## config.mk

```make
export PLATFORM = ihp-sg13g2
export DESIGN_NAME = cmos_frame_writer
export DESIGN_NICKNAME = d
export VERILOG_FILES = /design/src/rtl/cmos_frame_writer.sv
export SDC_FILE = /design/constraint.sdc
export NUM_CORES = 1
export LEC_CHECK = 0
export ABC_AREA = 1
export BUFFER_PORTS_ARGS = -buffer_cell sg13g2_buf_2
export CAP_MARGIN = 10
export CORE_UTILIZATION = 54
export DETAILED_ROUTE_END_ITERATION = 8
export MAX_ROUTING_LAYER = Metal4
export PLACE_DENSITY = 0.79
export RECOVER_POWER = 100
export REMOVE_ABC_BUFFERS = 1
export SLEW_MARGIN = 40
export SYNTH_ARGS = -nofsm -noshare
export SYNTH_HDL_FRONTEND = slang
export SYNTH_SLANG_ARGS = --single-unit
export TNS_END_PERCENT = 10
```

## constraint.sdc

```tcl
create_clock -name clk_i -period 4.7 [get_ports clk_i]
set_input_delay 0.235 -clock clk_i [delete_from_list [all_inputs] [get_ports clk_i]]
set_output_delay 0.235 -clock clk_i [all_outputs]
set_load 0.005 [all_outputs]
```

## src/rtl/cmos_frame_writer.sv

```systemverilog
// Camera-capture write engine: synchronises the raw CMOS sensor bus into clk_i,
// packs bytes into pixels and writes whole frames into single or double-buffered VRAM.
module cmos_frame_writer #(
    parameter int H_ACTIVE        = 320,
    parameter int V_ACTIVE        = 240,
    parameter int BYTES_PER_PIXEL = 2,
    parameter int NUM_BUFFERS     = 2,
    localparam int PIXEL_WIDTH    = 8 * BYTES_PER_PIXEL,
    localparam int FRAME_PIXELS   = H_ACTIVE * V_ACTIVE,
    localparam int ADDR_WIDTH     = $clog2(FRAME_PIXELS * NUM_BUFFERS)
) (
    input  logic                   clk_i,
    input  logic                   reset_i,
    input  logic                   enable_i,
    input  logic                   pclk_cmos_i,
    input  logic                   vsync_cmos_i,
    input  logic                   href_cmos_i,
    input  logic [7:0]             pixel_data_cmos_i,
    output logic                   wr_en_o,
    output logic [ADDR_WIDTH-1:0]  wr_addr_o,
    output logic [PIXEL_WIDTH-1:0] wr_data_o,
    output logic                   rd_buffer_o,
    output logic                   frame_done_o,
    output logic                   frame_error_o,
    output logic [15:0]            frame_count_o
);

    localparam int CNT_W = $clog2(FRAME_PIXELS + 1);

    typedef enum logic [1:0] {
        ST_WAIT_VSYNC,
        ST_BLANK,
        ST_ACTIVE
    } state_t;

    state_t state, state_next;

    logic [2:0]             pclk_s;
    logic [2:0]             vsync_s;
    logic [2:0]             href_s;
    logic [7:0]             data_s1, data_s2;
    logic                   pclk_rise, vsync_rise, vsync_fall, href_fall;
    logic                   start_frame, end_frame, capture;
    logic [CNT_W-1:0]       pixel_cnt;
    logic [1:0]             byte_phase;
    logic                   overflow;
    logic [PIXEL_WIDTH-1:0] pixel_sr, sr_next;
    logic [ADDR_WIDTH-1:0]  buf_base;
    logic                   wbuf;

    // Index 1 is the second sync stage; index 2 is the previous value for edge detection.
    always_ff @(posedge clk_i or posedge reset_i) begin
        if (reset_i) begin
            pclk_s  <= '0;
            vsync_s <= '0;
            href_s  <= '0;
            data_s1 <= '0;
            data_s2 <= '0;
        end else begin
            pclk_s  <= {pclk_s[1:0], pclk_cmos_i};
            vsync_s <= {vsync_s[1:0], vsync_cmos_i};
            href_s  <= {href_s[1:0], href_cmos_i};
            data_s1 <= pixel_data_cmos_i;
            data_s2 <= data_s1;
        end
    end

    assign pclk_rise  = pclk_s[1] & ~pclk_s[2];
    assign vsync_rise = vsync_s[1] & ~vsync_s[2];
    assign vsync_fall = ~vsync_s[1] & vsync_s[2];
    assign href_fall  = ~href_s[1] & href_s[2];

    always_ff @(posedge clk_i or posedge reset_i) begin
        if (reset_i) begin
            state <= ST_WAIT_VSYNC;
        end else begin
            state <= state_next;
        end
    end

    always_comb begin
        state_next  = state;
        start_frame = 1'b0;
        end_frame   = 1'b0;
        case (state)
            ST_WAIT_VSYNC: begin
                if (vsync_rise) state_next = ST_BLANK;
            end
            ST_BLANK: begin
                if (vsync_fall && enable_i) begin
                    state_next  = ST_ACTIVE;
                    start_frame = 1'b1;
                end
            end
            ST_ACTIVE: begin
                if (vsync_rise) begin
                    state_next = ST_BLANK;
                    end_frame  = 1'b1;
                end
            end
            default: state_next = ST_WAIT_VSYNC;
        endcase
    end

    // A vsync edge in the same cycle wins over the byte strobe.
    assign capture  = (state == ST_ACTIVE) && !vsync_rise && pclk_rise && href_s[1];
    assign sr_next  = (pixel_sr << 8) | PIXEL_WIDTH'(data_s2);
    assign wbuf     = (NUM_BUFFERS == 2) ? ~rd_buffer_o : 1'b0;
    assign buf_base = wbuf ? ADDR_WIDTH'(FRAME_PIXELS) : '0;

    always_ff @(posedge clk_i or posedge reset_i) begin
        if (reset_i) begin
            wr_en_o       <= 1'b0;
            wr_addr_o     <= '0;
            wr_data_o     <= '0;
            rd_buffer_o   <= 1'b0;
            frame_done_o  <= 1'b0;
            frame_error_o <= 1'b0;
            frame_count_o <= '0;
            pixel_cnt     <= '0;
            byte_phase    <= '0;
            overflow      <= 1'b0;
            pixel_sr      <= '0;
        end else begin
            wr_en_o       <= 1'b0;
            frame_done_o  <= 1'b0;
            frame_error_o <= 1'b0;
            if (start_frame) begin
                pixel_cnt  <= '0;
                byte_phase <= '0;
                overflow   <= 1'b0;
            end else if (end_frame) begin
                if (pixel_cnt == CNT_W'(FRAME_PIXELS) && !overflow) begin
                    frame_done_o  <= 1'b1;
                    frame_count_o <= frame_count_o + 16'd1;
                    if (NUM_BUFFERS == 2) rd_buffer_o <= ~rd_buffer_o;
                end else begin
                    frame_error_o <= 1'b1;
                end
            end else if (capture) begin
                pixel_sr <= sr_next;
                if (byte_phase == 2'(BYTES_PER_PIXEL - 1)) begin
                    byte_phase <= '0;
                    if (pixel_cnt == CNT_W'(FRAME_PIXELS)) begin
                        overflow <= 1'b1;
                    end else begin
                        wr_en_o   <= 1'b1;
                        wr_addr_o <= buf_base + ADDR_WIDTH'(pixel_cnt);
                        wr_data_o <= sr_next;
                        pixel_cnt <= pixel_cnt + 1'b1;
                    end
                end else begin
                    byte_phase <= byte_phase + 2'd1;
                end
            end else if (href_fall) begin
                byte_phase <= '0;
            end
        end
    end

endmodule

```

==> results of run 1 <==
what timing repair did:
action,4_1_cts,5_1_grt
endpoints found under the hold margin,11,0
setup endpoints to repair,0,0
hold buffers,11,0
final timing paths:
| check | start | end | slack, ns | cells past startpoint |
|---|---|---|---|---|
| min | reset_i | data_s1[6] | 0.11 | 2 |
| min in group clk_i | enable_i | state[0] | 0.18 | 4 |
| max in group asynchronous | reset_i | pixel_cnt[15] | 3.64 | 6 |
| max reg2reg | state[0] | pixel_cnt[5] | 2.80 | 12 |
| min reg2reg | data_s1[7] | data_s2[7] | 0.19 | 0 |
| max | state[0] | pixel_cnt[5] | 2.80 | 12 |
critical path, delay by kind of cell (launching register included):
kind / cells / cell delay [ns]
buf+inv: 3 / 0.40
flops: 1 / 0.18
simple gates: 9 / 1.19
cells in the final DEF (no fill, tap or decap):
master | netlist | routed
and2_1 | 1 | 1
buf_4 | 2 | 1
nand2_2 | 7 | 2
nand3b_1 | 1 | 1
a21o_1 | 3 | 3
dlygate4sd3_1 | 0 | 11
nand2_1 | 63 | 68
nor3_2 | 3 | 1
buf_8 | 3 | 16
xnor2_1 | 15 | 15
nor3_1 | 14 | 16
inv_1 | 43 | 50
nand4_1 | 4 | 4
a22oi_1 | 2 | 2
inv_2 | 6 | 3
nor2_2 | 6 | 1
nor2_1 | 27 | 32
xor2_1 | 2 | 2
o21ai_1 | 40 | 40
buf_1 | 4 | 82
dfrbpq_1 | 109 | 109
buf_2 | 2 | 15
nand2b_1 | 2 | 2
a21oi_1 | 16 | 16
nor2b_2 | 3 | 1
nor2b_1 | 9 | 11
nand3_1 | 18 | 18
mux2_1 | 10 | 10
nand2b_2 | 1 | 1
synth_stat cells:
master / instances
nand2_2: 7
xnor2_1: 15
o21ai_1: 40
mux2_1: 10
xor2_1: 2
nor3_2: 3
nor2b_2: 3
nand4_1: 4
a22oi_1: 2
nor2b_1: 9
nand2b_2: 1
buf_1: 4
nand3b_1: 1
nor2_1: 27
a21oi_1: 16
inv_1: 43
buf_4: 2
inv_4: 1
buf_2: 2
dfrbpq_1: 109
nand3_1: 18
nand2b_1: 2
nand2_1: 63
a21o_1: 3
nor2_2: 6
and2_1: 1
inv_2: 6
buf_8: 3
nor3_1: 14
logic make-up after synthesis:
logic type | after synthesis | synth area share (%)
AND/OR/NAND/NOR | 159 | 16.6
flip-flops | 109 | 65.7
AO/OA/AOI/OAI | 61 | 6.99
buffers and inverters | 61 | 5.36
XOR/XNOR | 17 | 3.04
multiplexers | 10 | 2.23
flip-flops by register name, indices dropped and copies added (netlist names), 2 cells and up:
| register | flops |
|---|---|
| pixel_cnt | 17 |
| byte_phase | 2 |
| state | 2 |
| href_s | 3 |
| pclk_s | 3 |
| wr_addr_o | 18 |
| vsync_s | 3 |
| data_s1 | 8 |
| data_s2 | 8 |
| frame_count_o | 16 |
| pixel_sr | 8 |
| wr_data_o | 16 |
power by group through the flow:
stage | combinational (W) | clock (W) | sequential [W]
floorplan | 0.0000742 | 0 | 0.00140
global placement | 0.000118 | 0 | 0.00140
detailed placement | 0.000122 | 0 | 0.00141
CTS | 0.000128 | 0.000478 | 0.00139
global route | 0.000135 | 0.000511 | 0.00140
finish | 0.000118 | 0.000464 | 0.00139
metal layers:
| metal | up-vias | track usage, % | wire length (µm) |
|---|---|---|---|
| Metal1 | 1664 | - | - |
| Metal2 | 1355 | 17.0 | 6440 |
| Metal3 | 36 | 10.8 | 5080 |
| Metal4 | 0 | 0 | 112 |
| Metal5 | - | - | 0 |
per-stage QoR:
step                hold slack, ns  cells  setup slack [ns]  util [%]
floorplan                    0.184    406              2.39         -
global placement             0.184    503              3.05      59.7
detailed placement           0.184    503              2.98      59.7
CTS                          0.105    534              2.95      63.7
global route                 0.102    534              2.58      62.6
finish                       0.113    534              2.80      62.6
cell type report:
class | instances | area [µm²] | share of cell area, %
clock buffer | 17 | 392 | 4.25
clock inverter | 3 | 16.3 | 0.177
inverter | 50 | 278 | 3.01
multi-input combinational | 247 | 2290 | 24.8
sequential | 109 | 5340 | 57.9
timing repair buffer | 108 | 911 | 9.87
==> metrics.md, run 1 <==
| Metric | Value |
|---|---|
| Status | finished with violations |
| Failing checks | max-fanout violations |
| Clock buffer count from CTS | 17 |
| Slew Limit Fails | 0 |
| Actual slew at the worst max-slew pin | 0.417 ns |
| Final setup vio count | 0 |
| Internal | ~0.0017 W |
| Vias/cell | 5.72 |
| Largest net degree at the start of global routing | 17 |
| Die X | approximately 160 µm |
| Synthesized area | ~8000 µm² |
| Die Area | between 20000 and 25000 µm² |
| Global-route wire length before repair | just under 20000 µm |
| P per Cell Area | around 210 nW/µm² |
| Synth Warn # | 1 |
| Area share of the largest cell type after synthesis | roughly 66% |
| DRC errors left | 0 |
| H-tree depth | 4 |
| Clk buf depth | 2 |
| Routed Antenna Nets | 0 |
| HPWL Detailed | ~9000 µm |
| Clock sinks | about 110 |
| Worst-skew pair later-pin latency | roughly 0.34 ns |
| Grt ovf | 0 |
| RSZ-0062 raised after global routing | no |
| Setup TNS | 0 ns |
| Flop pwr share | slightly above 70% |
| Final net count | 547 |
| Post-CTS Repair Setup Buffers | 0 |
| Logic pwr share | about 6% |
| Synthesized flop and latch total | between 100 and 150 |
| Pre-antenna DRT Iters | 4 |
| Worst path slowest cell | nand2_1 |
| CP dominant cell by count | nand2_1 |
| Clock Power Share | about a quarter |
| CP endpoint kind | flop |
| Worst vdd ir | 2280 µV |
| Clk slew on worst S/H paths | approximately 0.04 ns |
| Die H | roughly 160 µm |
| Max-cap violation count | 0 |
| Area grow syn2layout | 13.6% |
| Placed cell areas | roughly 8800 µm² |
| Num ports | slightly below 70 |
| Port-buffer cells | 67 |
| Final RePlAce weighted congestion | around 0.62 |
| Fin crit period | about 1.9 ns |
| # rows | 32 |
| Max FO, Critical Path | 8 |
| Core area | approximately 15000 µm² |
| Worst path cell trace | inv_1, nand2_1, nor2_1, nand2_1, nor2b_1, nand2_1, buf_1, inv_1, nand2_1, nor2_1, nor2_1, nor3_1 |
| GRT Total Usage | under 10% |
| DR vias | about 3100 |
| Switching share of power | between 10% and 20% |
| Mean routed wirelength per cell | 21.8 µm |
| CTS resizes | 0 |
| CTS tree | built |
| Initial DRC Count | 106 |
| Overall routed net length | 11600 µm |
| Antenna violations before repair | 0 |
| Overall Power | slightly below 0.002 W |
| Slew HR | a little over four fifths |
| Max-fanout violation count | 1 |
| Root Driver | buf_4 |
| Fill count | approximately 750 |
| Tap cells | 0 |
| Psw | 0.000301 W |
| Initial Util | a little under three fifths |
| Share of the yosys chip area belonging to registers | 65.7% |
| Leak | 396 nW |
| Final period util | between 40% and 50% |
| Post-synthesis cell type count | 29 |
| Max Clock Skew | between 0.004 and 0.005 ns |
| Startpoint Class | flop |
| Max Clk Rate | around 530 MHz |
| Crit path DAT | between 2 and 2.5 ns |
| Syn_area_per_cell | slightly below 20 µm² |
| Final hold violation count | 0 |
| Setup Crit Path Kind | flop to flop |
| Top cells by area, synth | dfrbpq_1 (66%), nand2_1 (5.6%), o21ai_1 (4.5%), inv_1 (2.9%), xnor2_1 (2.7%) |
| Post-Syn Instances | roughly 420 |
| Ant diodes | 0 |
| Post-route cell area | 9230 µm² |
| Slowest cell delay on critical path | between 0.2 and 0.25 ns |
| Vias in the first global route | between 3000 and 4000 |
| CP required | about 4.9 ns |
| Min-delay worst type | primary input to async pin |
| Fraction of layout cells with a size suffix above 1 | 7.68% |
| Dominant cell type by area after synthesis | dfrbpq_1 |
Power figures use the tool's default switching activity.
==> run 2, diff against run 1 <==
- clock period: 4.7 -> 1.89 ns (I/O delays scaled with it)
==> metrics.md, run 2 (synthesis results as in run 1) <==
| Metric | Value |
|---|---|
| Status | finished with violations |
| Failing checks | max-fanout violations |
| Flop pwr share | 70.4% (about the same) |
| Final net count | 553 (+1.1%) |
| Max Clock Skew | 0.00435 ns (+0.000327 ns) |
| Vias in the first global route | 3238 (-0.86%) |
| Placed cell count | 509 (+1.2%) |
| Post-CTS Repair Setup Buffers | 0 (unchanged) |
| Clk buf depth | 2 (unchanged) |
| CP endpoint kind | flop |
| Overall routed net length | 12300 µm (+5.8%) |
| Logic pwr share | 6.1% (about the same) |
| Max-cap violation count | 0 (unchanged) |
| P per Cell Area | 529 nW/µm² (+150%) |
| CTS resizes | 0 (unchanged) |
| Fin crit period | 1.63 ns (-0.271 ns) |
| Ant diodes | 0 (unchanged) |
| Most used routing layer | Metal2 |
| Leak | 388 nW (-2.0%) |
| # rows | 32 (unchanged) |
| CP required | 2.11 ns (-2.79 ns) |
| Non-Filler Instances | 540 (+1.1%) |
| Worst vdd ir | 10600 µV (+360%) |
| Area grow syn2layout | 14.4% |
| Final period util | 86.0% (+46 points) |
| Largest net degree at the start of global routing | 17 (unchanged) |
| Startpoint Class | flop |
| Port-buffer cells | 67 (unchanged) |
| DR vias | 3065 (+0.33%) |
| Clock Power Share | 23.5% (about the same) |
| Tap cells | 0 (unchanged) |
| Global-route wire length before repair | 20200 µm (+3.4%) |
| Initial DRC Count | 120 (+13%) |
| Min-delay worst type | primary input to flop |
| Fraction of layout cells with a size suffix above 1 | 8.70% (+1.0 points) |
| Final RePlAce weighted congestion | 0.626 (+1.3%) |
| Internal | 0.00416 W (+150%) |
| Num ports | 68 (unchanged) |
| Pre-antenna DRT Iters | 4 (unchanged) |
| Largest registers | wr_addr_o x18, pixel_cnt x17 |
| Mean routed wirelength per cell | 22.8 µm (+4.6%) |
| Metal2 Use GR | 18.4% (+1.4 points) |
| Die Area | 24900 µm² (unchanged) |
| Biggest register | wr_addr_o |
| Antenna violations before repair | 0 (unchanged) |
| Most common cell after layout, fill and taps aside | dfrbpq_1 |
| Fill count | 765 (+2.5%) |
| Clock buffer count from CTS | 17 (unchanged) |
| RSZ-0062 raised after global routing | no |
| Core area | 14700 µm² (unchanged) |
| Initial Util | 55.1% (unchanged) |
| Final worst slack | 0.265 ns (-2.54 ns) |
| Max FO, Critical Path | 8 (unchanged) |
| HPWL Detailed | 9400 µm (+4.6%) |
| Routed Antenna Nets | 0 (unchanged) |
| Clk slew on worst S/H paths | 0.04 ns (about the same) |
| Root Driver | buf_4 |
| Setup Crit Path Kind | flop to flop |
| Die X | 158 µm (unchanged) |
| Crit path DAT | 1.85 ns (-0.25 ns) |
| Worst-skew pair later-pin latency | 0.34 ns (about the same) |
| Final hold violation count | 0 (unchanged) |
| GRT Total Usage | 9.76% (+0.38 points) |
| CTS tree | built |
| Metal4 Resource Use GR | 0% (unchanged) |
| Grt ovf | 0 (unchanged) |
| H-tree depth | 4 (unchanged) |
| DRC errors left | 0 (unchanged) |
| Switching share of power | 15.4% (+0.13 points) |
| Slew Limit Fails | 0 (unchanged) |
| Largest register FFs | 18 (unchanged) |
| Max-fanout violation count | 1 (unchanged) |
| Slew HR | 89.2% (+5.9 points) |
| Max Clk Rate | 615 MHz (+17%) |
| Psw | 0.000756 W (+150%) |
| Global routing usage on Metal3 | 10.7% (-0.10 points) |
| Vias/cell | 5.68 (-0.79%) |
| Actual slew at the worst max-slew pin | 0.270 ns (-0.147 ns) |
| Most frequent cells in the layout | dfrbpq_1 (109), buf_1 (86), nand2_1 (67), inv_1 (50), o21ai_1 (40) |
| Final setup vio count | 0 (unchanged) |
| Clock sinks | 109 (unchanged) |
| Die H | 158 µm (unchanged) |
| Post-place setup slack | 0.403 ns (-2.57 ns) |
[run 2: cell count changes in the layout (fill, tap and decap cells not counted), sizes merged]
cell,change
buf,+6
[run 2: routing by layer]
metal / vias up / wire, µm
Metal5: - / 0
Metal4: 0 / 202
Metal3: 42 / 5100
Metal2: 1348 / 7010
Metal1: 1675 / -
[run 2: worst max-delay path, stage by stage, from the launching register on]
cell and delay [ns]:
dfrbpq_1 0.18, inv_1 0.04, nand2_1 0.07, nor2_1 0.09, nand2_1 0.22, nor2b_1 0.20
nand2_2 0.18, buf_2 0.16, nor3_1 0.18, nand2_1 0.11, nor2b_1 0.09
[run 2: path summary, 6_finish.rpt]
path	from	endpoint	slack, ns	depth (start not counted)
max in group asynchronous	reset_i	wr_addr_o[10]	1.06	5
max reg2reg	state[0]	pixel_cnt[8]	0.26	10
min reg2reg	data_s1[4]	data_s2[4]	0.19	0
max	state[0]	pixel_cnt[8]	0.26	10
min in group asynchronous	reset_i	wr_data_o[13]	0.09	2
min	enable_i	state[0]	0.05	4
[run 2: final cells by class]
| type | instances | area [µm²] | area share, % |
|---|---|---|---|
| inverter | 50 | 281 | 3.03 |
| clock inverter | 3 | 16.3 | 0.176 |
| multi-input combinational | 247 | 2310 | 24.8 |
| sequential | 109 | 5340 | 57.4 |
| clock buffer | 17 | 392 | 4.22 |
| timing repair buffer | 114 | 958 | 10.3 |
[run 2: stage by stage]
stage | instance area [µm²] | hold WS [ns] | setup TNS, ns | power (W) | utilization (%)
finish | 9300 | 0.0492 | 0 | 0.00492 | 63.0
CTS | 9450 | 0.0311 | 0 | 0.00497 | 64.1
floorplan | 7980 | 0.127 | -30.98 | 0.00368 | -
global placement | 8870 | 0.184 | 0 | 0.00379 | 60.1
global route | 9300 | 0.0405 | 0 | 0.00508 | 63.0
detailed placement | 8870 | 0.184 | 0 | 0.00381 | 60.1
[run 2: power by group through the flow]
stage                     registers, W  logic [W]  clock network, W
after floorplan                0.00349   0.000184                 0
after global placement         0.00349   0.000296                 0
after detailed placement       0.00350   0.000312                 0
after CTS                      0.00346   0.000327           0.00118
after global routing           0.00348   0.000346           0.00126
final                          0.00346   0.000302           0.00115
[run 2: repair_timing]
action / CTS / global route
endpoints found under the hold margin: 11 / 0
setup endpoints to repair: 0 / 0
hold buffers: 11 / 0
==> run 3, diff against run 2 <==
==> constraint.sdc (replaced) <==
create_clock -name clk_i -period 1.89 [get_ports clk_i]
set_input_delay 0.378 -clock clk_i [delete_from_list [all_inputs] [get_ports clk_i]]
set_output_delay 0.378 -clock clk_i [all_outputs]
set_load 0.005 [all_outputs]
==> metrics.md, run 3 (synthesis results as in run 1) <==
| Metric | Value |
|---|---|
| Die Area | 24900 µm² (unchanged) |
| Final hold violation count | 0 (unchanged) |
| Failing checks | max-fanout violations |
| R2r endpoint | pixel_cnt[3] |
| CTS tree | built |
| Largest registers | wr_addr_o x18, pixel_cnt x17 |
| Slowest cell delay on critical path | 0.23 ns (about the same) |
| Port-buffer cells | 67 (unchanged) |
| Biggest register | wr_addr_o |
| Clock sinks | 109 (unchanged) |
| Worst R2R Start | state[0] |
| Fin crit period | 1.62 ns (-0.00891 ns) |
| Final net count | 545 (-1.4%) |
| Routed Antenna Nets | 0 (unchanged) |
| Die H | 158 µm (unchanged) |
| Die X | 158 µm (unchanged) |
| Area grow syn2layout | 12.3% |
| Post-CTS Repair Setup Buffers | 0 (unchanged) |
| Post-place setup slack | 0.375 ns (-0.0282 ns) |
| Fraction of layout cells with a size suffix above 1 | 7.89% (-0.81 points) |
| Worst setup startpoint | state[0] |
| RSZ-0062 raised after global routing | no |
| Crit path DAT | 1.83 ns (-0.02 ns) |
| Placed cell count | 512 (+0.59%) |
| Slew HR | 87.8% (-1.4 points) |
| Worst path slowest cell | nand2_1 |
| CP endpoint kind | flop |
| Clk buf depth | 2 (unchanged) |
| Actual slew at the worst max-slew pin | 0.305 ns (+0.0349 ns) |
| Root Driver | buf_4 |
| Final RePlAce weighted congestion | 0.619 (-1.1%) |
| Tap cells | 0 (unchanged) |
| Worst-skew pair later-pin latency | 0.34 ns (about the same) |
| Max-cap violation count | 0 (unchanged) |
| Largest net degree at the start of global routing | 17 (unchanged) |
| CTS resizes | 0 (unchanged) |
| Worst vdd ir | 8820 µV (-17%) |
| R2R depth | 10 (unchanged) |
| GRT Total Usage | 9.85% (+0.090 points) |
| # rows | 32 (unchanged) |
| Final worst slack | 0.274 ns (+0.00891 ns) |
| Max Clk Rate | 619 MHz (+0.55%) |
| Vias in the first global route | 3259 (+0.65%) |
| Non-Filler Instances | 532 (-1.5%) |
| R2r setup slk | 0.27 ns (about the same) |
| HPWL Detailed | 9490 µm (+0.93%) |
| Util after Layout | 61.8% (-1.2 points) |
| Placed cell areas | 8870 µm² (about the same) |
| Hold-fix buffers, CTS | 0 (-11) |
| Startpoint Class | flop |
| Max Clock Skew | 0.00353 ns (-0.000821 ns) |
| Final period util | 85.5% (-0.47 points) |
| Num ports | 68 (unchanged) |
| Max FO, Critical Path | 8 (unchanged) |
| Leak | 392 nW (+0.96%) |
| Setup Crit Path Kind | flop to flop |
| H-tree depth | 4 (unchanged) |
| Vias/cell | 5.79 (+2.0%) |
| Grt ovf | 0 (unchanged) |
| Status | finished with violations |
| CP dominant cell by count | nand2_1 |
| Clock buffer count from CTS | 17 (unchanged) |
| Antenna violations before repair | 0 (unchanged) |
| Initial Util | 55.1% (unchanged) |
| Fill count | 774 (+1.2%) |
| Most frequent cells in the layout | dfrbpq_1 (109), buf_1 (93), nand2_1 (68), inv_1 (50), o21ai_1 (40) |
| Pre-antenna DRT Iters | 4 (unchanged) |
| Overall Power | 0.00492 W (about the same) |
| Min-delay worst type | primary input to flop |
| Most common cell after layout, fill and taps aside | dfrbpq_1 |
| Ant diodes | 0 (unchanged) |
| Initial DRC Count | 152 (+27%) |
| DR vias | 3080 (+0.49%) |
| Crit path capture | pixel_cnt[3] |
| Mean routed wirelength per cell | 23.2 µm (+1.7%) |
| Final setup vio count | 0 (unchanged) |
| Max-fanout violation count | 1 (unchanged) |
| DRC errors left | 0 (unchanged) |
| Clk slew on worst S/H paths | 0.04 ns (about the same) |
| Worst path cell trace | inv_1, nand2_1, nor2_1, nand2_1, nor2b_2, nand2_2, buf_1, nor3_1, nand2_1, a21oi_1 |
| Core area | 14700 µm² (unchanged) |
| Largest register FFs | 18 (unchanged) |
| CP required | 2.10 ns (about the same) |
| Post-route cell area | 9120 µm² (-1.9%) |
| Global-route wire length before repair | 20200 µm (+0.18%) |
| P per Cell Area | 539 nW/µm² (+1.9%) |
| Slew Limit Fails | 0 (unchanged) |
| Overall routed net length | 12300 µm (+0.20%) |
## run 3: cell types whose count changed in the layout (fill, tap and decap cells not counted), sizes merged
cell,change
dlygate4sd3,-11
buf,+3
## run 3: area by class of cell
class,count,area (µm²),area share (%)
Sequential cell,109,5340,58.6
Multi-Input combinational cell,247,2300,25.2
Timing Repair Buffer,106,793,8.69
Clock buffer,17,392,4.30
Inverter,50,278,3.04
Clock inverter,3,16.3,0.179
## run 3: routing by layer
layer	wire (µm)	global-route usage, %	up-vias
Metal5	0	-	-
Metal4	214	0	0
Metal3	4960	10.3	40
Metal2	7150	19.1	1376
Metal1	-	-	1664
## run 3: how the worst min path moves through the flow
stage / start / endpoint / cells past startpoint
2_1_floorplan: data_s1[0] / data_s2[0] / 0
3_3_place_gp: data_s1[0] / data_s2[0] / 0
3_5_place_dp: data_s1[0] / data_s2[0] / 0
4_1_cts: pixel_data_cmos_i[3] / data_s1[3] / 1
5_1_grt: pixel_data_cmos_i[0] / data_s1[0] / 1
6_report: pixel_data_cmos_i[3] / data_s1[3] / 1
## run 3: worst max-delay path: cells and delay by family, from the launching register on
family                 cells  cell delay [ns]
DFF                        1             0.19
and+or+nand+nor            7             1.00
buffers and inverters      2             0.19
AOI/OAI and AO/OA          1             0.09
## run 3: stage by stage
stage / TNS, ns / hold slack, ns
2_1_floorplan: -61.89 / 0.184
3_3_place_gp: 0 / 0.184
3_5_place_dp: 0 / 0.184
4_1_cts: 0 / 0.108
5_1_grt: 0 / 0.0856
6_report: 0 / 0.123
## run 3: power by group
part	total, W	internal [W]	switching, W
logic	0.000289	0.000120	0.000169
clock network	0.00116	0.000644	0.000518
registers	0.00346	0.00339	0.0000774
